<file path="src/rtl/rr_arbiter8_pkg.sv">
// Shared types and the round-robin search helper for the 8-way arbiter.
package rr_arbiter8_pkg;

  localparam int unsigned N_REQ = 8;
  localparam int unsigned GID_W = 3;

  typedef enum logic {
    IDLE  = 1'b0,
    OWNED = 1'b1
  } state_t;

  typedef struct packed {
    logic             found;
    logic [GID_W-1:0] id;
  } pick_t;

  // Rotate req so ptr sits at bit 0, take the lowest set bit, rotate the index back.
  function automatic pick_t rr_pick(input logic [N_REQ-1:0] req,
                                    input logic [GID_W-1:0] ptr);
    logic [2*N_REQ-1:0] dbl;
    logic [N_REQ-1:0]   rot;
    pick_t              p;
    dbl = {req, req};
    rot = N_REQ'(dbl >> ptr);
    p   = '0;
    for (int i = N_REQ - 1; i >= 0; i--) begin
      if (rot[i]) begin
        p.found = 1'b1;
        p.id    = GID_W'(i);
      end
    end
    p.id = GID_W'(p.id + ptr);
    return p;
  endfunction

endpackage

</file>
<file path="src/rtl/rr_arbiter8_decoder3to8.sv">
// Binary index to one-hot decode used to form the grant vector.
module decoder3to8
  import rr_arbiter8_pkg::*;
(
  input  logic [GID_W-1:0] id,
  output logic [N_REQ-1:0] onehot_c
);

  assign onehot_c = N_REQ'(1) << id;

endmodule

</file>
<file path="src/rtl/rr_arbiter8.sv">
// Eight-requester round-robin arbiter with a bounded hold time per owner.
module rr_arbiter8
  import rr_arbiter8_pkg::*;
#(
  parameter int unsigned MAX_HOLD = 16
) (
  input  logic             clk,
  input  logic             rst,
  input  logic [N_REQ-1:0] req,
  output logic [N_REQ-1:0] grant,
  output logic [GID_W-1:0] grant_id,
  output logic             grant_valid
);

  localparam int unsigned      HCW       = (MAX_HOLD > 1) ? $clog2(MAX_HOLD) : 1;
  localparam logic [HCW-1:0]   HOLD_LAST = HCW'(MAX_HOLD - 1);

  state_t           state, state_nxt;
  logic [GID_W-1:0] gid_nxt;
  logic             gv_nxt;
  logic [GID_W-1:0] ptr, ptr_nxt;
  logic [HCW-1:0]   hold_cnt, hold_nxt;
  logic             rearb;
  pick_t            pick;
  logic [N_REQ-1:0] dec_c;

  assign pick = rr_pick(req, ptr);

  // Next owner: arbitrate from idle, on release, or when the hold budget is spent.
  always_comb begin
    state_nxt = state;
    gid_nxt   = grant_id;
    gv_nxt    = grant_valid;
    ptr_nxt   = ptr;
    hold_nxt  = hold_cnt;
    rearb     = 1'b0;

    case (state)
      IDLE:    rearb = 1'b1;
      OWNED: begin
        if (!req[grant_id] || (hold_cnt == HOLD_LAST)) begin
          rearb = 1'b1;
        end else begin
          hold_nxt = HCW'(hold_cnt + 1'b1);
        end
      end
      default: rearb = 1'b1;
    endcase

    if (rearb) begin
      hold_nxt = '0;
      if (pick.found) begin
        state_nxt = OWNED;
        gid_nxt   = pick.id;
        gv_nxt    = 1'b1;
        ptr_nxt   = GID_W'(pick.id + 1'b1);
      end else begin
        state_nxt = IDLE;
        gid_nxt   = '0;
        gv_nxt    = 1'b0;
      end
    end
  end

  always_ff @(posedge clk) begin
    if (rst) begin
      state       <= IDLE;
      grant_id    <= '0;
      grant_valid <= 1'b0;
      ptr         <= '0;
      hold_cnt    <= '0;
    end else begin
      state       <= state_nxt;
      grant_id    <= gid_nxt;
      grant_valid <= gv_nxt;
      ptr         <= ptr_nxt;
      hold_cnt    <= hold_nxt;
    end
  end

  decoder3to8 u_dec (
    .id       (grant_id),
    .onehot_c (dec_c)
  );

  assign grant = dec_c & {N_REQ{grant_valid}};

endmodule

</file>
<file path="config.mk">
export PLATFORM = asap7
export DESIGN_NAME = rr_arbiter8
export DESIGN_NICKNAME = d
export VERILOG_FILES = /design/src/rtl/rr_arbiter8_pkg.sv /design/src/rtl/rr_arbiter8_decoder3to8.sv /design/src/rtl/rr_arbiter8.sv
export SDC_FILE = /design/constraint.sdc
export NUM_CORES = 1
export LEC_CHECK = 0
export BUFFER_PORTS_ARGS = -buffer_cell BUFx3_ASAP7_75t_R
export CAP_MARGIN = 10
export CORE_AREA = 1 1 6.7 6.9
export CORNER = BC
export CTS_CLUSTER_SIZE = 24
export DETAILED_ROUTE_END_ITERATION = 12
export DIE_AREA = 0 0 7.7 7.9
export PLACE_DENSITY = 0.81
export SLEW_MARGIN = 20
export SYNTH_ARGS = -nofsm -noshare
export SYNTH_HDL_FRONTEND = slang
export SYNTH_SLANG_ARGS = --single-unit
</file>
<file path="constraint.sdc">
# times in ps, capacitances in fF
create_clock -name clk -period 770 [get_ports clk]
set_input_delay 77 -clock clk [delete_from_list [all_inputs] [get_ports clk]]
set_output_delay 77 -clock clk [all_outputs]
set_load 1 [all_outputs]
</file>
<file path="asap7_excerpts/config.mk">
# Some lines of asap7/config.mk
# A value set with ?= is a default, which the design's own settings replace.
export DONT_USE_CELLS          = *x1p*_ASAP7* *xp*_ASAP7*
export DONT_USE_CELLS          += SDF* ICG*
export MIN_ROUTING_LAYER       ?= M2
export MIN_CLK_ROUTING_LAYER   ?= M4
export MAX_ROUTING_LAYER       ?= M7
</file>
<file path="asap7_excerpts/tech.lef">
# Some lines of asap7/lef/asap7_tech_1x_201209.lef
LAYER M2
  TYPE ROUTING ;
  DIRECTION HORIZONTAL ;
  WIDTH 0.018 ;
  PITCH 0.045 0.036 ;
END M2
LAYER M3
  TYPE ROUTING ;
  DIRECTION VERTICAL ;
  PITCH 0.036 ;
  WIDTH 0.018 ;
END M3
LAYER M4
  TYPE ROUTING ;
  DIRECTION HORIZONTAL ;
  PITCH 0.048 ;
  WIDTH 0.024 ;
END M4
LAYER M5
  TYPE ROUTING ;
  DIRECTION VERTICAL ;
  PITCH 0.048 ;
  WIDTH 0.024 ;
END M5
LAYER M6
  TYPE ROUTING ;
  DIRECTION HORIZONTAL ;
  PITCH 0.064 ;
  WIDTH 0.032 ;
END M6
LAYER M7
  TYPE ROUTING ;
  DIRECTION VERTICAL ;
  PITCH 0.064 ;
  WIDTH 0.032 ;
  TYPE ROUTING ;
  DIRECTION VERTICAL ;
END M7
# Some lines of asap7/lef/asap7sc7p5t_28_R_1x_220121a.lef
SITE asap7sc7p5t
  CLASS CORE ;
  SIZE 0.054 BY 0.270 ;
END asap7sc7p5t
</file>
<file path="asap7_excerpts/setRC.tcl">
# Some lines of asap7/setRC.tcl
# kohm/um and fF/um, for estimates until the routed wires are extracted.
set_layer_rc -layer M2 -resistance 4.62311E-02 -capacitance 1.84542E-01
set_layer_rc -layer M3 -resistance 3.63251E-02 -capacitance 1.53955E-01
set_layer_rc -layer M4 -resistance 2.03083E-02 -capacitance 1.89434E-01
set_layer_rc -layer M5 -resistance 1.93005E-02 -capacitance 1.71593E-01
set_layer_rc -layer M6 -resistance 1.18619E-02 -capacitance 1.76146E-01
set_layer_rc -layer M7 -resistance 1.25311E-02 -capacitance 1.47030E-01
set_wire_rc -signal -resistance 3.23151E-02 -capacitance 1.73323E-01
set_wire_rc -clock -resistance 5.13971E-02 -capacitance 1.44549E-01
</file>
<file path="asap7_excerpts/cells.lib">
/* Parts of the Liberty data used for synthesis and timing (excerpt, values as in the source).
   Cells: for some kinds of gate, the type with the most total area after synthesis of the first
   run. It also covers part of the worst setup path after synthesis of the first run. Some of that
   path's arcs have their delay table, with only the index points near the path's slews and loads.
   Where several tables fit an arc's edges, the slowest sets its delay; tables that set no delay on
   this path are left out. The other tables are samples, cut to their first index points. Units and
   nominal conditions, the same in each file, are given once. Everything else is left out. */
/* asap7/lib/NLDM/asap7sc7p5t_AO_RVT_FF_nldm_211120.lib.gz */
library (asap7sc7p5t_AO_RVT_FF_nldm_211120) {
  delay_model : table_lookup;
  capacitive_load_unit (1,ff);
  leakage_power_unit : "1pW";
  time_unit : "1ps";
  voltage_unit : "1V";
  input_threshold_pct_fall : 50;
  input_threshold_pct_rise : 50;
  nom_temperature : 0;
  nom_voltage : 0.77;
  output_threshold_pct_fall : 50;
  output_threshold_pct_rise : 50;
  slew_lower_threshold_pct_fall : 10;
  slew_lower_threshold_pct_rise : 10;
  slew_upper_threshold_pct_fall : 90;
  slew_upper_threshold_pct_rise : 90;
  operating_conditions (PVT_0P77V_0C) {
    process : 1;
    temperature : 0;
    voltage : 0.77;
  }
  lu_table_template (delay_template_7x7_x1) {
    variable_1 : input_net_transition;
    variable_2 : total_output_net_capacitance;
  }
  cell (AO21x1_ASAP7_75t_R) {
    area : 0.08748;
    pin (Y) {
      direction : output;
      function : "(A1 * A2) + (B)";
      timing () {
        related_pin : "A2";
        timing_sense : positive_unate;
        timing_type : combinational;
        cell_fall (delay_template_7x7_x1) {
          index_1 ("10, 20, 40");
          index_2 ("0.72, 1.44, 2.88");
          values ( \
            "14.8948, 17.0571, 20.8193", \
            "17.4909, 19.6835, 23.4778", \
            "21.1703, 23.4258, 27.2584" \
          );
        }
      }
    }
    pin (A1) {
      direction : input;
      capacitance : 0.620008;
      rise_capacitance : 0.620008;
      fall_capacitance : 0.611597;
    }
    pin (A2) {
      direction : input;
      capacitance : 0.634173;
      rise_capacitance : 0.634173;
      fall_capacitance : 0.634001;
    }
    pin (B) {
      direction : input;
      capacitance : 0.634463;
      rise_capacitance : 0.626818;
      fall_capacitance : 0.634463;
    }
  }
}
/* asap7/lib/NLDM/asap7sc7p5t_OA_RVT_FF_nldm_211120.lib.gz */
library (asap7sc7p5t_OA_RVT_FF_nldm_211120) {
  lu_table_template (delay_template_7x7_x1) {
    variable_1 : input_net_transition;
    variable_2 : total_output_net_capacitance;
  }
  power_lut_template (power_template_7x7_x1) {
    variable_1 : input_transition_time;
    variable_2 : total_output_net_capacitance;
  }
  cell (OA211x2_ASAP7_75t_R) {
    area : 0.11664;
    leakage_power () {
      value : 109.87;
    }
    pin (Y) {
      direction : output;
      function : "(A1 * B * C) + (A2 * B * C)";
      timing () {
        related_pin : "B";
        timing_sense : positive_unate;
        timing_type : combinational;
        when : "(A1 * A2 * C)";
        cell_fall (delay_template_7x7_x1) {
          index_1 ("10, 20");
          index_2 ("1.44, 2.88, 5.76");
          values ( \
            "27.1545, 30.0301, 34.6137", \
            "30.2822, 33.1619, 37.7473" \
          );
        }
      }
      internal_power () {
        related_pin : "C";
        when : "(!A1 * A2 * B)";
        rise_power (power_template_7x7_x1) {
          index_1 ("5, 10");
          index_2 ("1.44, 2.88, 5.76");
          values ( \
            "0.241871, 0.248194, 0.257926", \
            "0.239628, 0.245737, 0.255553" \
          );
        }
      }
    }
    pin (A1) {
      direction : input;
      capacitance : 0.541166;
      rise_capacitance : 0.536639;
      fall_capacitance : 0.541166;
    }
    pin (A2) {
      direction : input;
      capacitance : 0.570419;
      rise_capacitance : 0.570067;
      fall_capacitance : 0.570419;
    }
    pin (B) {
      direction : input;
      capacitance : 0.437017;
      rise_capacitance : 0.437017;
      fall_capacitance : 0.430291;
    }
    pin (C) {
      direction : input;
      capacitance : 0.447261;
      rise_capacitance : 0.447261;
      fall_capacitance : 0.439142;
    }
  }
}
/* asap7/lib/NLDM/asap7sc7p5t_SIMPLE_RVT_FF_nldm_211120.lib.gz */
library (asap7sc7p5t_SIMPLE_RVT_FF_nldm_250407) {
  lu_table_template (delay_template_7x7) {
    variable_1 : input_net_transition;
    variable_2 : total_output_net_capacitance;
  }
  cell (NAND2x1_ASAP7_75t_R) {
    area : 0.08748;
    cell_leakage_power : 73.0228;
    leakage_power () {
      value : 73.0228;
    }
    pin (Y) {
      direction : output;
      function : "(!A) + (!B)";
      timing () {
        related_pin : "B";
        timing_sense : negative_unate;
        timing_type : combinational;
        cell_fall (delay_template_7x7) {
          index_1 ("5, 10");
          index_2 ("1.44, 2.88, 5.76");
          values ( \
            "6.60964, 9.56679, 15.401", \
            "8.04685, 11.0664, 16.9149" \
          );
        }
      }
    }
    pin (A) {
      direction : input;
      capacitance : 1.07898;
      rise_capacitance : 1.07898;
      fall_capacitance : 1.04531;
    }
    pin (B) {
      direction : input;
      capacitance : 1.08055;
      rise_capacitance : 1.07894;
      fall_capacitance : 1.08055;
    }
  }
  cell (XOR2x2_ASAP7_75t_R) {
    area : 0.16038;
    pin (Y) {
      direction : output;
      function : "(A * !B) + (!A * B)";
      timing () {
        related_pin : "B";
        timing_sense : non_unate;
        timing_type : combinational;
        cell_rise (delay_template_7x7) {
          index_1 ("20, 40");
          index_2 ("1.44, 2.88");
          values ( \
            "28.3523, 30.9757", \
            "32.7811, 35.3928" \
          );
        }
      }
    }
    pin (A) {
      direction : input;
      capacitance : 0.995826;
      rise_capacitance : 0.918719;
      fall_capacitance : 0.995826;
    }
    pin (B) {
      direction : input;
      capacitance : 1.08174;
      rise_capacitance : 1.08174;
      fall_capacitance : 1.0752;
    }
  }
}
/* asap7/lib/NLDM/asap7sc7p5t_SEQ_RVT_FF_nldm_220123.lib */
library (asap7sc7p5t_SEQ_RVT_FF_nldm_220123) {
  cell (DFFHQNx1_ASAP7_75t_R) {
    area : 0.2916;
    leakage_power () {
      value : 150.698;
    }
    pin (QN) {
      direction : output;
      function : "IQN";
    }
    pin (CLK) {
      direction : input;
      capacitance : 0.52201;
      rise_capacitance : 0.517449;
      fall_capacitance : 0.52201;
    }
    pin (D) {
      direction : input;
      capacitance : 0.62135;
      rise_capacitance : 0.62135;
      fall_capacitance : 0.619256;
    }
    ff (IQN,IQNN) {
      clocked_on : "CLK";
      next_state : "!D";
    }
  }
}
</file>
Word level (Yosys, flattened, before mapping)
Cells that the tools add are included.
- flip-flop bits (word level): 11
- input port bits: 10
- output and inout port bits: 12
- logic and storage cells: 33
- add/sub/neg operators: 3
- order comparisons: 1
- equality and inequality tests: 1
- shifts and indexed selects: 2
- muxes and demuxes: 14
- bitwise gates (word level): 3
- reduce and logical (&&, ||, !) cells: 5
- operators by type and width (kind ; count):
    two-way mux 4 bit ; 8
    >> shifter 16 x 3 -> 8 bit ; 1
    bitwise AND 8 bit ; 1
    << shifter 1 x 3 -> 8 bit, first input constant ; 1
    adder 4 x 1 -> 4 bit, second input constant ; 1
    equality test 4 bit, second input constant ; 1
    less-than comparator 3 x 4 -> 1 bit, second input constant ; 1
    AND reduction 2 bit ; 2
    adder 3 x 1 -> 3 bit, second input constant ; 1
    adder 3 bit ; 1
    binary-select mux 1 bit (select 3 bit) ; 1
    two-way mux 1 bit ; 3
    two-way mux 3 bit ; 1
    NOT 1 bit ; 2
    case mux 1 bit (2 select lines) ; 1
    OR reduction 2 bit ; 1
    logical NOT 1 bit ; 1
    logical OR 1 bit ; 1

Depth between registers and ports, before layout
Gate-level depths: netlist of the first run.
- depth after elaboration: 11
- depth in mapped cells: 13
- depth with buffers taken out: 12

Modules after synthesis
From an unflattened synthesis of the first run, not the netlist that was laid out.
- cell total of the unflattened synthesis: 180
- area total of the unflattened synthesis: 20.310 sq um
- by module, submodules not included (module ; times used ; cells each ; area an instance (sq um) ; seq. area each (sq um)):
    rr_arbiter8 ; 1 ; 168 ; 19.173 ; 3.208
    decoder3to8 ; 1 ; 12 ; 1.137 ; 0.000

Worst setup path after synthesis of the first run
No wires, ideal clock.
- path type: in2reg
- start point: in req[3]
- end point: reg ptr[2]
- setup time: 10.1 ps
- arrival time: 333.1 ps
- required time: 759.9 ps
- path slack: 426.8 ps
- stages: 12
- path buffers: 0
- path through: NAND2x1 > OA211x2 > OR3x1 > OA211x2 > AO211x2 > AO21x1 > OR2x2 > FAx1 > XOR2x2 > XNOR2x2 > XNOR2x1 > OA211x2
- longest elaborated chain between the ends: 11
- elaborated cells between the ends (all ways): 18
- classes of those cells: 2 x add/sub; 1 x shift; 12 x mux; 3 x reduce/logical
- ends and longest elaborated chain (what ; RTL line ; RTL):
    start: declaration ; rr_arbiter8.sv:9 ; input logic [N_REQ-1:0] req,
    >> shifter 16 x 3 -> 8 bit ; rr_arbiter8_pkg.sv:24 ; rot = N_REQ'(dbl >> ptr);
    two-way mux 4 bit (8 in a row) ; rr_arbiter8_pkg.sv:27 ; if (rot[i]) begin
    adder 3 bit ; rr_arbiter8_pkg.sv:32 ; p.id = GID_W'(p.id + ptr);
    adder 3 x 1 -> 3 bit ; rr_arbiter8.sv:56 ; ptr_nxt = GID_W'(pick.id + 1'b1);
    end signal: assignment ; rr_arbiter8.sv:76 ; ptr <= ptr_nxt;
    end: declaration ; rr_arbiter8.sv:21 ; logic [GID_W-1:0] ptr, ptr_nxt;
Several ways; a longest one is shown, not always the timed one. The select of a mux whose other input is x is not followed.
A chain may end at the register's enable or synchronous reset.

Final worst setup path of the first run
- start point: reg ptr[1]
- end point: reg ptr[2]
- longest elaborated chain between the ends: 11
- elaborated cells between the ends (all ways): 12
- classes of those cells: 2 x add/sub; 1 x shift; 8 x mux; 1 x reduce/logical
- ends and longest elaborated chain (what ; RTL line):
    >> shifter 16 x 3 -> 8 bit ; rr_arbiter8_pkg.sv:24
    two-way mux 4 bit (8 in a row) ; rr_arbiter8_pkg.sv:27
    adder 3 bit ; rr_arbiter8_pkg.sv:32
    adder 3 x 1 -> 3 bit ; rr_arbiter8.sv:56
Several ways; a longest one is shown, not always the timed one.

Cells and area after synthesis of the first run, for the excerpt's cell types
- instances and area (cell type ; count ; area (sq um)):
    OA211x2 ; 29 ; 3.383
    DFFHQNx1 ; 11 ; 3.208
    NAND2x1 ; 16 ; 1.400
    XOR2x2 ; 3 ; 0.481
    AO21x1 ; 3 ; 0.262
    other types (26) ; 111 ; 10.673
    total ; 173 ; 19.406

Worst setup path after synthesis of the first run, arc by arc
No wires, ideal clock.
- path type: in2reg
- arrival at the input port: 77.0 ps
- arc by arc (cell type ; arc ; edge in and out ; input transition (ps) ; load (fF) ; cell delay (ps) ; output arrival (ps)):
    NAND2x1 ; B -> Y ; rise -> fall ; 0.0 ; 2.87 ; 8.0 ; 85.0
    OA211x2 ; B -> Y ; fall -> fall ; 15.9 ; 0.65 ; 27.4 ; 112.5
    OR3x1 ; C -> Y ; fall -> fall ; 9.3 ; 1.66 ; 23.7 ; 136.2
    OA211x2 ; C -> Y ; fall -> fall ; 13.2 ; 0.90 ; 28.6 ; 164.8
    AO211x2 ; B -> Y ; fall -> fall ; 9.9 ; 2.61 ; 20.1 ; 184.9
    AO21x1 ; A2 -> Y ; fall -> fall ; 10.6 ; 1.49 ; 17.4 ; 202.2
    OR2x2 ; B -> Y ; fall -> fall ; 11.0 ; 2.24 ; 19.4 ; 221.6
    FAx1 ; B -> CON ; fall -> rise ; 10.3 ; 1.08 ; 18.4 ; 240.0
    XOR2x2 ; B -> Y ; rise -> rise ; 32.1 ; 1.08 ; 30.4 ; 270.3
    XNOR2x2 ; A -> Y ; rise -> fall ; 8.3 ; 2.17 ; 26.7 ; 297.0
    XNOR2x1 ; A -> Y ; fall -> fall ; 10.4 ; 0.57 ; 14.4 ; 311.4
    OA211x2 ; A2 -> Y ; fall -> fall ; 8.8 ; 0.62 ; 21.7 ; 333.1
- arrival time: 333.1 ps
- required time: 759.9 ps
- path slack: 426.8 ps

==> summary.md, run 1 <==
The min-delay analysis places its worst path in the category reg2reg. The count of pins over their slew limit is 0. Measured along the y axis, the die boundary spans 7.90 um. The depth of the CTS H-tree was 1.

Counting stages on the worst path, the most repeated cell is OA211x2_ASAP7_75t_R. The fraction of the cycle the final worst path needs is 0.572, and the setup fix buffers added after clock tree synthesis is 0. After detailed routing, the average wire length per cell comes to 1.71 um. The starting utilization of the core area is 0.604, and the maximum fanout along the worst path is 39. The power density normalized to cell area was 11900 nW/um^2.

The maximum clock frequency was 2270 MHz; the maximum single-stage delay on the critical path was 134 ps. The kind of critical path was reg2reg. Measured along the x axis, the die boundary spans 7.70 um. The latest clock arrival within the worst-skew pair was 31 ps; the violation count after the first detailed-route iteration was 52. In the post-synthesis netlist, the biggest area contributors are OA211x2_ASAP7_75t_R (17%), DFFHQNx1_ASAP7_75t_R (17%), NAND2x1_ASAP7_75t_R (7.2%), OR4x1_ASAP7_75t_R (5.3%), INVx1_ASAP7_75t_R (4.3%). After detailed routing, the number of remaining DRC violations is 0. For the buffer depth of the longest clock path, the log shows 2. The proportion of layout cells with a drive suffix above 1 was 0.425. Netlist area before placement: 19.4 um^2. The flow ran to the end, and the final reports show no timing, DRC or antenna violations. Summing internal, switching and leakage power gives 0.260 mW. For the post-cts sizing count, the log shows 0. The logs give 22 for the number of top-level pins and 11 for the total number of clock tree sinks.

Setup violations remaining at the end of the flow were counted as 0. During placement, the flow inserted port buffers numbering 21. The headroom to the max-slew limit was 0.244; the first-pass GRT wire length was 653 um.

STA classifies the critical path endpoint as a flip-flop. Using the TritonRoute via totals, the vias-per-cell ratio works out to 7.16. The tools report the antenna diode instance count as 0. The area share of the largest cell type after synthesis came out at 0.174.

Clock tree synthesis inserted a total of 3 buffers. Adding up every negative setup slack in the final design gives 0 ps. Summed over all layers, the global routing overflow is 0.

Setup repair after global routing left no endpoint under its margin. The number of hold-repair buffers added at the cts stage is 0. The share of the core filled with cells in the final layout is 0.676, and the total detailed-routing wirelength is 390 um. The vias after detailed routing is 1632.

The layout overhead on the synthesized area works out to 12.0%. The count of nets left with antenna violations once routing finished came out at 0. Area taken by multi-input logic gates: 14.1 um^2. Detailed placement ended at an HPWL of 311 um.

In the final layout, flip-flops and latches occupy 3.21 um^2. Entering global routing, the biggest net connects 40 pins. After clock tree synthesis, the clock-pin slew on the worst setup and hold paths is 18 ps.

The run gives 463 ps as the arrival time of the worst setup path. Each instance of the synthesized netlist takes up on average 0.112 um^2. Summed over all cells, the static leakage comes to 13.9 nW. The number of filler cells placed in the layout is 202. The run gives 0.165 as the post-synthesis sequential area ratio. The critical path goes through NAND2x1, OA211x2, OR3x1, OA211x2, AO211x2, AO21x1, OR2x2, FAx1, XOR2x2, XNOR2x2, XNOR2x1, OA211x2.

For the worst ir drop on vdd, the log shows 6.93 mV. At the end of routability-driven placement, the weighted congestion stood at 0.579. The total of warnings raised by yosys is 1, and the time the worst path needs with I/O delays and setup is 440 ps. The net count after synthesis is 184.

The clock skew after layout is 2.68 ps, and the total track usage is 0.0804. The floorplan has 21 rows. TritonCTS built the clock tree. For the worst setup path, the data required time is 793 ps. The worst setup path is launched from a flip-flop. In this run, distinct cell masters in the synthesized netlist total 31. The gate count after technology mapping was 173. The cell with the biggest individual delay on the critical path was DFFHQNx1_ASAP7_75t_R. The setup slack of the worst register-to-register path was 330 ps; the area of the die was 60.8 um^2. The tools report the number of optimization iterations in the first detailed-route pass as 3. Summed over all instances, the cell type with the most area after synthesis is OA211x2_ASAP7_75t_R. In the final design database the tool counted 198 nets. The number of synthesized register bits is 11. The final count of hold timing violations came out at 0.

The number of global-route vias before repair is 1521, and the placeable core region is 32.1 um^2. Max-cap violations in this run came to 0. Clock tree synthesis selected as its root buffer the cell BUFx2_ASAP7_75t_R. For the pin with the worst max-slew slack, the measured transition is 242 ps.
logic make-up (layout without fill, tap and decap cells):
family,Yosys count,in the layout,share of synthesized area
AOI/OAI and AO/OA,51,51,0.302
xor gates and xnor gates,7,7,0.0594
adders and majority gates,1,1,0.0105
buffers and inverters,32,45,0.107
DFF,11,11,0.165
and+or+nand+nor,71,71,0.356
cell type report:
cell class                      instances  share of cell area
Sequential cell                        11               0.148
Tap cell                               42              0.0563
Inverter                               20              0.0409
Timing Repair Buffer                   21              0.0845
Multi-Input combinational cell        130               0.650
Clock buffer                            4              0.0208
placed cells by master (no fill, tap or decap), drive strengths merged, types with 5 or more instances in the layout:
| master | count |
|---|---|
| OA21 | 7 |
| OR4 | 10 |
| OA211 | 29 |
| BUF | 25 |
| AND2 | 5 |
| OR3 | 9 |
| NOR2 | 8 |
| AND3 | 9 |
| DFFHQN | 11 |
| NAND2 | 18 |
| OAI21 | 6 |
| INV | 20 |
synthesized netlist by cell type (all sizes together):
master / n
NAND3: 1
FA: 1
AND4: 3
AND2: 5
AOI21: 1
NAND2: 18
INV: 20
OR2: 3
XNOR2: 4
AO21: 4
AO32: 3
OA21: 7
NOR3: 4
XOR2: 3
OA211: 29
OAI21: 6
NOR2: 8
BUF: 12
AND3: 9
OR4: 10
OR5: 1
DFFHQN: 11
OR3: 9
AO211: 1
sequential cells by signal, indices dropped and copies added (netlist names):
| signal | flops |
|---|---|
| state | 1 |
| ptr | 3 |
| hold_cnt | 4 |
| grant_id | 3 |
layer usage:
| metal | GRT usage | up-vias | routed length (um) |
|---|---|---|---|
| M5 | 0.0130 | 0 | 6 |
| M3 | 0.163 | 110 | 197 |
| M6 | 0 | 0 | 0 |
| M1 | - | 646 | - |
| M7 | 0 | - | 0 |
| M4 | 0.0280 | 8 | 48 |
| M2 | 0.184 | 868 | 137 |
power by group:
group | internal, mW | total [mW] | switching [mW]
Combinational | 0.104 | 0.182 | 0.0784
Clock | 0.0139 | 0.0219 | 0.00795
Sequential | 0.0315 | 0.0555 | 0.0240
Total | 0.149 | 0.260 | 0.110
worst paths after layout:
path          startpoint          end  cells after the start
max               ptr[1]       ptr[2]                     12
min          hold_cnt[3]  hold_cnt[3]                      1
max reg2reg       ptr[1]       ptr[2]                     12
min reg2reg  hold_cnt[3]  hold_cnt[3]                      1
through the flow:
step / hold WS (ps) / area (um^2) / instances / setup WS [ps]
after floorplan: 36.5 / 19.4 / 173 / 427
after global placement: 37.4 / 21.3 / 224 / 339
after detailed placement: 38.1 / 21.3 / 224 / 330
after CTS: 38.2 / 21.7 / 228 / 334
after global routing: 39.6 / 21.7 / 228 / 321
final: 38.1 / 21.7 / 228 / 330
worst max-delay path, delay by kind of cell, from the launching register on:
kind / cells / cell delay [ps]
and+or+nand+nor: 3 / 66
adders and majority gates: 1 / 19
xor gates and xnor gates: 3 / 74
AOI/OAI and AO/OA: 5 / 126
DFF: 1 / 134
No activity file was read; power rests on OpenSTA's default activity.
==> inputs of run 2 (changes only) <==
--- a/config.mk
+++ b/config.mk
@@ -7,12 +7,12 @@
 export LEC_CHECK = 0
 export BUFFER_PORTS_ARGS = -buffer_cell BUFx3_ASAP7_75t_R
 export CAP_MARGIN = 10
-export CORE_AREA = 1 1 6.7 6.9
+export CORE_AREA = 1 1 6.9 7.1
 export CORNER = BC
 export CTS_CLUSTER_SIZE = 24
 export DETAILED_ROUTE_END_ITERATION = 12
-export DIE_AREA = 0 0 7.7 7.9
-export PLACE_DENSITY = 0.81
+export DIE_AREA = 0 0 7.9 8.1
+export PLACE_DENSITY = 0.77
 export SLEW_MARGIN = 20
 export SYNTH_ARGS = -nofsm -noshare
 export SYNTH_HDL_FRONTEND = slang
==> constraint.sdc (replaced) <==
# times in ps, capacitances in fF
create_clock -name clk -period 405 [get_ports clk]
set_input_delay 40.5 -clock clk [delete_from_list [all_inputs] [get_ports clk]]
set_output_delay 40.5 -clock clk [all_outputs]
set_load 1 [all_outputs]
==> run 2 against run 1 <==
Net effect: setup slack got worse by 280 ps; largest cell class unchanged; power rose by 89%; sequential share of layout area is 0.32 points lower; first-iteration DRC count fell by 40%; cell count rose by 3.5%; critical path type unchanged.
==> summary.md, run 2 (synthesis gave the netlist of run 1 again) <==
The number of buffers created by CTS came out at 3 (unchanged). The arrival time of the worst setup path came out at 381 ps (-82 ps). The tools report the antenna diode instance count as 0 (unchanged).

The slack of the critical path was 46.8 ps (-283 ps); the starting utilization of the core area was 0.560 (-0.0434). The tightest min-delay check is of the in2reg type. The time the worst path needs with I/O delays and setup is 358 ps (-81.9 ps), and the count of nets left with antenna violations after detail routing is 0 (unchanged). The tools report the number of filler cells placed in the layout as 206 (+2.0%). Setup slack of the worst register-to-register path: 47 ps (-283 ps).

The tools report the total negative slack for setup checks as 0 ps (unchanged). The number of optimization iterations in the first detailed-route pass is 4 (+1), and the standby leakage power is 14.3 nW (+3.5%). The number of core rows was 22 (+4.8%). The placeable core region was 34.6 um^2 (+7.8%); the switching part of the total was 0.435 (+0.00958).

Leaving out fill and tap cells, the most frequent cell in the layout is OA211x2_ASAP7_75t_R. The cell depth of the worst hold path came out at 2 (+1). The logs give 3.21 um^2 (unchanged) for the sequential standard cell area and 1548 (+1.8%) for the number of global-route vias before repair.

The area growth from synthesis to layout is 14.5%. The number of top-level pins was 22 (unchanged). Setup repair after global routing left no endpoint under its margin. The actual slew at the worst max-slew pin was 89.1 ps (-153 ps).

The run gives 0.213 mW (+93%) as the net switching power. For the worst ir drop on vdd, the log shows 10.9 mV (+57%). The summed area of non-filler cells in the final layout is 22.2 um^2 (+2.2%).

The count of pins over their slew limit was 0 (unchanged). Relative contribution of the clock network to total power: 0.055 (-0.029). Endpoint class of the critical path: a flip-flop. The number of vias per cell came out at 6.92 (-3.4%). The path with the worst hold slack has its endpoint at state.

The total setup violations reported at the end of the flow is 0 (unchanged), and the combinational cell fraction of total power is 0.782 (+0.080). The tools report the first-pass GRT wire length as 685 um (+4.9%). The tools report the latest clock arrival within the worst-skew pair as 30 ps (about the same). In the final layout, the registers with the most flip-flops are hold_cnt x4, grant_id x3, ptr x3. For the total number of clock tree sinks, the log shows 11 (unchanged). Final routed DRC violation total: 0 (unchanged). The routed length per placed instance was 1.72 um (+0.82%). The worst setup path is launched from a flip-flop. The most critical setup path has its startpoint at ptr[1].

The clock skew after layout is 2.07 ps (-0.610 ps), and the overflow left after global routing is 0 (unchanged). The depth of the CTS H-tree was 1 (unchanged); the proportion of layout cells with a drive suffix above 1 was 0.443 (+0.0180). The number of buffers added on ports is 21 (unchanged). Area taken by multi-input logic gates: 14.1 um^2 (unchanged). TritonCTS built the clock tree. The vias after detailed routing came out at 1632 (unchanged).

The headroom to the max-slew limit is 0.722 (+0.478), and the clock edge transition at the registers on the reported setup and hold paths is 14 ps (-3 ps). Fraction of the cycle the final worst path needs: 0.884 (+0.313). The run gives 428 ps (-365 ps) as the required time at the worst-slack endpoint.

Endpoint of the worst-slack reg-to-reg timing path: ptr[2]. The total power of the final layout was 0.490 mW (+89%). The beginning of the worst register-to-register path is ptr[1]. The pin count of the biggest net entering global routing came out at 18 (-55%). The net count of the finished layout came out at 204 (+3.0%). The worst reg2reg path depth works out to 12 (unchanged).

Die outline height: 8.10 um (+2.5%). The run gives 0.569 (-1.7%) as the routability-driven placement congestion ratio. The launch point of the worst hold path is rst.

The flow ran to the end, and the final reports show no timing, DRC or antenna violations. The tools report the buffer depth of the longest clock path as 2 (unchanged). The width of the die came out at 7.90 um (+2.6%). For the placed wire-length estimate, the log shows 338 um (+9.0%).

The tools report the cell at the root of the clock tree as BUFx2_ASAP7_75t_R. Final count of hold timing violations: 0 (unchanged). The tools report the number of violations of the max-capacitance limit as 0 (unchanged). The run gives 0.277 mW (+86%) as the internal power component. The share of the core filled with cells in the final layout came out at 0.641 (-0.0348).

The post-placement worst setup slack came out at 42.6 ps (-288 ps). The run gives 232 (+3.6%) as the post-placement cell count. The tools report the post-cts sizing count as 0 (unchanged).

The total detailed-routing wirelength was 407 um (+4.4%); the power density normalized to cell area was 22100 nW/um^2 (+85%). The tools report the total track usage as 0.0820 (+0.00161). The maximum clock frequency was 2790 MHz (+23%); the number of hold-repair buffers added at the cts stage was 0 (unchanged). The maximum fanout along the worst path came out at 17 (-56%). The tools report the final cell count without fillers as 236 (+3.5%).

Leaving out fill and tap cells, the most frequent cells in the layout are OA211x2_ASAP7_75t_R (29), BUFx3_ASAP7_75t_R (26), INVx1_ASAP7_75t_R (19). For the setup fix buffers added after clock tree synthesis, the log shows 0 (unchanged). The area of the die was 64.0 um^2 (+5.2%).

Largest register by flop count: hold_cnt. Worst hold margin: 20.2 ps (-17.9 ps). The number of flip-flops under the largest register name is 4 (unchanged), and the post-detailed-placement cell area is 21.9 um^2 (+3.0%). The kind of critical path was reg2reg. The violation count after the first detailed-route iteration was 31 (-40%). For the register share of total power, the log shows 0.163 (-0.051).
run 2: changes by cell type in the layout (fill, tap and decap cells not counted), sizes merged:
cell and change:
BUF +6
run 2: power by group through the flow:
stage	combinational, mW	clock (mW)	sequential (mW)
global placement	0.376	0	0.0810
finish	0.383	0.0268	0.0801
global route	0.398	0.0282	0.0813
floorplan	0.360	0	0.0713
CTS	0.382	0.0265	0.0802
detailed placement	0.381	0	0.0817
run 2: worst max path at each step:
stage,to,depth (start not counted)
3_3_place_gp,ptr[2],12
5_1_grt,ptr[2],12
2_1_floorplan,ptr[2],13
3_5_place_dp,ptr[2],12
4_1_cts,ptr[2],12
6_report,ptr[2],12
run 2: per-layer routing:
metal  GRT usage  wire, um  vias to the layer above
M1             -         -                      657
M2         0.184       148                      881
M3         0.165       208                       82
M4        0.0249        36                       12
M5        0.0257        13                        0
M6             0         0                        0
M7             0         0                        -
run 2: area by class of cell:
type,instances,share of cell area
Clock buffer,4,0.0131
Inverter,20,0.0400
Multi-Input combinational cell,130,0.636
Sequential cell,11,0.144
Tap cell,44,0.0577
Timing Repair Buffer,27,0.109
run 2: critical path: stages (launching register included):
cell and delay (ps):
DFFHQNx1_ASAP7_75t_R 71, BUFx6f_ASAP7_75t_R 32, OA211x2_ASAP7_75t_R 24, OR3x1_ASAP7_75t_R 24, OA211x2_ASAP7_75t_R 30, AO211x2_ASAP7_75t_R 21, AO21x1_ASAP7_75t_R 19, OR2x2_ASAP7_75t_R 20
FAx1_ASAP7_75t_R 19, XOR2x2_ASAP7_75t_R 30, XNOR2x2_ASAP7_75t_R 23, XNOR2x1_ASAP7_75t_R 16, OA211x2_ASAP7_75t_R 19
==> inputs of run 3 (changes only) <==
--- a/config.mk
+++ b/config.mk
@@ -7,12 +7,13 @@
 export LEC_CHECK = 0
 export BUFFER_PORTS_ARGS = -buffer_cell BUFx3_ASAP7_75t_R
 export CAP_MARGIN = 10
-export CORE_AREA = 1 1 6.9 7.1
+export CORE_AREA = 1 1 6.7 6.9
 export CORNER = BC
 export CTS_CLUSTER_SIZE = 24
 export DETAILED_ROUTE_END_ITERATION = 12
-export DIE_AREA = 0 0 7.9 8.1
-export PLACE_DENSITY = 0.77
+export DIE_AREA = 0 0 7.7 7.9
+export HOLD_SLACK_MARGIN = 5.0
+export PLACE_DENSITY = 0.81
 export SLEW_MARGIN = 20
 export SYNTH_ARGS = -nofsm -noshare
 export SYNTH_HDL_FRONTEND = slang
==> constraint.sdc (replaced) <==
# times in ps, capacitances in fF
create_clock -name clk -period 460 [get_ports clk]
set_input_delay 46 -clock clk [delete_from_list [all_inputs] [get_ports clk]]
set_output_delay 46 -clock clk [all_outputs]
set_load 1 [all_outputs]
==> run 3 against run 2 <==
Net effect: power fell by 13%; via count rose by 1.3%; clock skew barely moved; cell count fell by 2.1%; wire length rose by 0.49%; design area fell by 1.4%; first-iteration DRC count rose by 150%; largest cell class unchanged.
==> summary.md, run 3 (synthesis gave the netlist of run 1 again) <==
The actual slew at the worst max-slew pin is 103 ps (+14.3 ps), and the number of buffers added on ports is 21 (unchanged). The arrival time of the worst setup path came out at 405 ps (+24 ps). The layout overhead on the synthesized area came out at 12.8%.

The run gives 0 (unchanged) as the final count of hold timing violations. The pin count of the biggest net entering global routing was 25 (+7); the number of optimization iterations in the first detailed-route pass was 4 (unchanged). The clock skew after layout was 2.08 ps (+0.00741 ps). Die outline height: 7.90 um (-2.5%). The kind of cell with the highest combined delay along the critical path is compound AO/OA/AOI/OAI gates. The number of top-level pins is 22 (unchanged), and the depth of the CTS H-tree is 1 (unchanged). The logs give 1517 (-2.0%) for the number of global-route vias before repair and 409 um (+0.49%) for the total detailed-routing wirelength.

The proportion of layout cells with a drive suffix above 1 is 0.434 (-0.00885), and the number of violations of the max-capacitance limit is 0 (unchanged). The count of pins over their slew limit came out at 0 (unchanged). The maximum fanout along the worst path is 14 (-3). The number of buffers and inverters on the critical path came out at 1 (unchanged). The setup fix buffers added after clock tree synthesis was 0 (unchanged); the total setup violations reported at the end of the flow was 0 (unchanged).

The launching element type of the critical path is a flip-flop. The tools report the count of nets left with antenna violations after detail routing as 0 (unchanged). The largest registers in the layout are hold_cnt x4, grant_id x3, ptr x3. Vias after detailed routing: 1654 (+1.3%). Setup repair after global routing left no endpoint under its margin.

The time the worst path needs with I/O delays and setup came out at 376 ps (+17.8 ps). The cell that appears most often on the critical path is OA211x2_ASAP7_75t_R. The worst register-to-register path ends at ptr[2].

The logs give 0.428 mW (-13%) for the total power of the final layout and 21.9 um^2 (-1.4%) for the summed area of non-filler cells in the final layout. Width of the die: 7.70 um (-2.5%). The slowest stage of the critical path belongs to the cell DFFHQNx1_ASAP7_75t_R. Number of buffers created by CTS: 3 (unchanged). The worst hold path begins at rst. The tools report the setup slack of the worst register-to-register path as 84 ps (+37 ps).

The post-cts sizing count is 0 (unchanged), and the power density normalized to cell area is 19500 nW/um^2 (-11%). The number of flip-flops under the largest register name was 4 (unchanged); the clock edge transition at the registers on the reported setup and hold paths was 15 ps (about the same). Required time at the worst-slack endpoint: 489 ps (+61 ps). The total negative slack for setup checks was 0 ps (unchanged); the number of hold-repair buffers added at the cts stage was 0 (unchanged). The tools report the beginning of the worst register-to-register path as ptr[2]. The path class of the tightest hold or removal check is in2reg.

The total track usage was 0.0836 (+0.00163); the routed length per placed instance was 1.77 um (+2.7%). The maximum clock frequency came out at 2660 MHz (-4.7%). The total number of clock tree sinks is 11 (unchanged), and the number of vias per cell is 7.16 (+3.5%). The worst setup path is of the reg2reg kind. The buffer depth of the longest clock path came out at 2 (unchanged). The worst ir drop on vdd is 11.1 mV (+1.5%), and the latest clock arrival within the worst-skew pair is 29 ps (about the same).

In the layout the commonest cells are OA211x2_ASAP7_75t_R (29), BUFx3_ASAP7_75t_R (23), INVx1_ASAP7_75t_R (19). The routability-driven placement congestion ratio is 0.561 (-1.4%). The cell at the root of the clock tree is BUFx2_ASAP7_75t_R. The tools report the placed wire-length estimate as 319 um (-5.6%). Traced cell by cell, the critical path runs through INVx1, OA211x2, OR3x1, OA211x2, AO211x2, AO21x1, OR2x2, FAx1, XOR2x2, XNOR2x2, XNOR2x1, OA211x2. TritonCTS built the clock tree. The maximum single-stage delay on the critical path was 65 ps (-6 ps). The net count of the finished layout was 201 (-1.5%); the violation count after the first detailed-route iteration was 76 (+150%). The logs give 0 (unchanged) for the antenna diode instance count and 14.1 nW (-2.0%) for the standby leakage power. The post-detailed-placement cell area was 21.6 um^2 (-1.5%); the final routed DRC violation total was 0 (unchanged). Worst-case hold path end point: state. The cell depth of the worst hold path is 2 (unchanged).

The flow ran to the end, and the final reports show no timing, DRC or antenna violations. The area of the die was 60.8 um^2 (-4.9%). More flip-flops sit in one register than any other, and that register is hold_cnt. The placeable core region is 32.1 um^2 (-7.2%), and the overflow left after global routing is 0 (unchanged).

STA classifies the critical path endpoint as a flip-flop. Worst reg2reg path depth: 12 (unchanged). The number of core rows was 21 (-4.5%).

The headroom to the max-slew limit was 0.677 (-0.0448); the fraction of the cycle the final worst path needs was 0.817 (-0.0671). First-pass GRT wire length: 674 um (-1.6%). The commonest non-fill, non-tap cell in the layout was OA211x2_ASAP7_75t_R.

The starting utilization of the core area was 0.604 (+0.0434).
run 3: changes by cell type in the layout (fill, tap and decap cells not counted), sizes merged:
cell / change
BUF: -3
run 3: worst register-to-register path, stage by stage (launching register included):
cell and delay (ps):
DFFHQNx1_ASAP7_75t_R 65, INVx1_ASAP7_75t_R 37, OA211x2_ASAP7_75t_R 43, OR3x1_ASAP7_75t_R 25
OA211x2_ASAP7_75t_R 28, AO211x2_ASAP7_75t_R 21, AO21x1_ASAP7_75t_R 19, OR2x2_ASAP7_75t_R 20
FAx1_ASAP7_75t_R 20, XOR2x2_ASAP7_75t_R 33, XNOR2x2_ASAP7_75t_R 28, XNOR2x1_ASAP7_75t_R 16
OA211x2_ASAP7_75t_R 22
run 3: cell type report:
class                   count  area [um^2]
repair buffers             24         2.16
fillers                   167         10.2
inverters                  20        0.889
multi-input cells         130         14.1
flip-flops and latches     11         3.21
clock buffers               4        0.292
well taps                  42         1.22
run 3: metrics by stage:
step / hold slack [ps] / std cells / utilization / setup WS, ps
after floorplan: 36.5 / 173 / - / 121
after global placement: 37.3 / 227 / 0.672 / 87.8
after detailed placement: 38.1 / 227 / 0.672 / 81.8
after CTS: 25.7 / 231 / 0.681 / 86.9
after global routing: 23.9 / 231 / 0.681 / 75.2
final: 26.1 / 231 / 0.681 / 84.1
run 3: worst max-delay path by stage:
stage               slack, ps    from  cells past startpoint      to
global placement           88  ptr[2]                     12  ptr[2]
floorplan                 121  ptr[1]                     13  ptr[2]
finish                     84  ptr[2]                     12  ptr[2]
detailed placement         82  ptr[2]                     12  ptr[2]
global route               75  ptr[2]                     12  ptr[2]
CTS                        87  ptr[2]                     12  ptr[2]
run 3: routing by layer:
layer  vias up  wire, um  global-route usage
M3         129       206               0.171
M4          10        53              0.0253
M5           0         8              0.0166
M6           0         0                   0
M2         864       140               0.191
M7           -         0                   0
M1         651         -                   -
run 3: report_power, final:
part	switching (mW)	internal [mW]	total, mW
sequential	0.0217	0.0527	0.0744
combinational	0.154	0.176	0.330
clock	0.0116	0.0115	0.0232
total	0.188	0.240	0.428
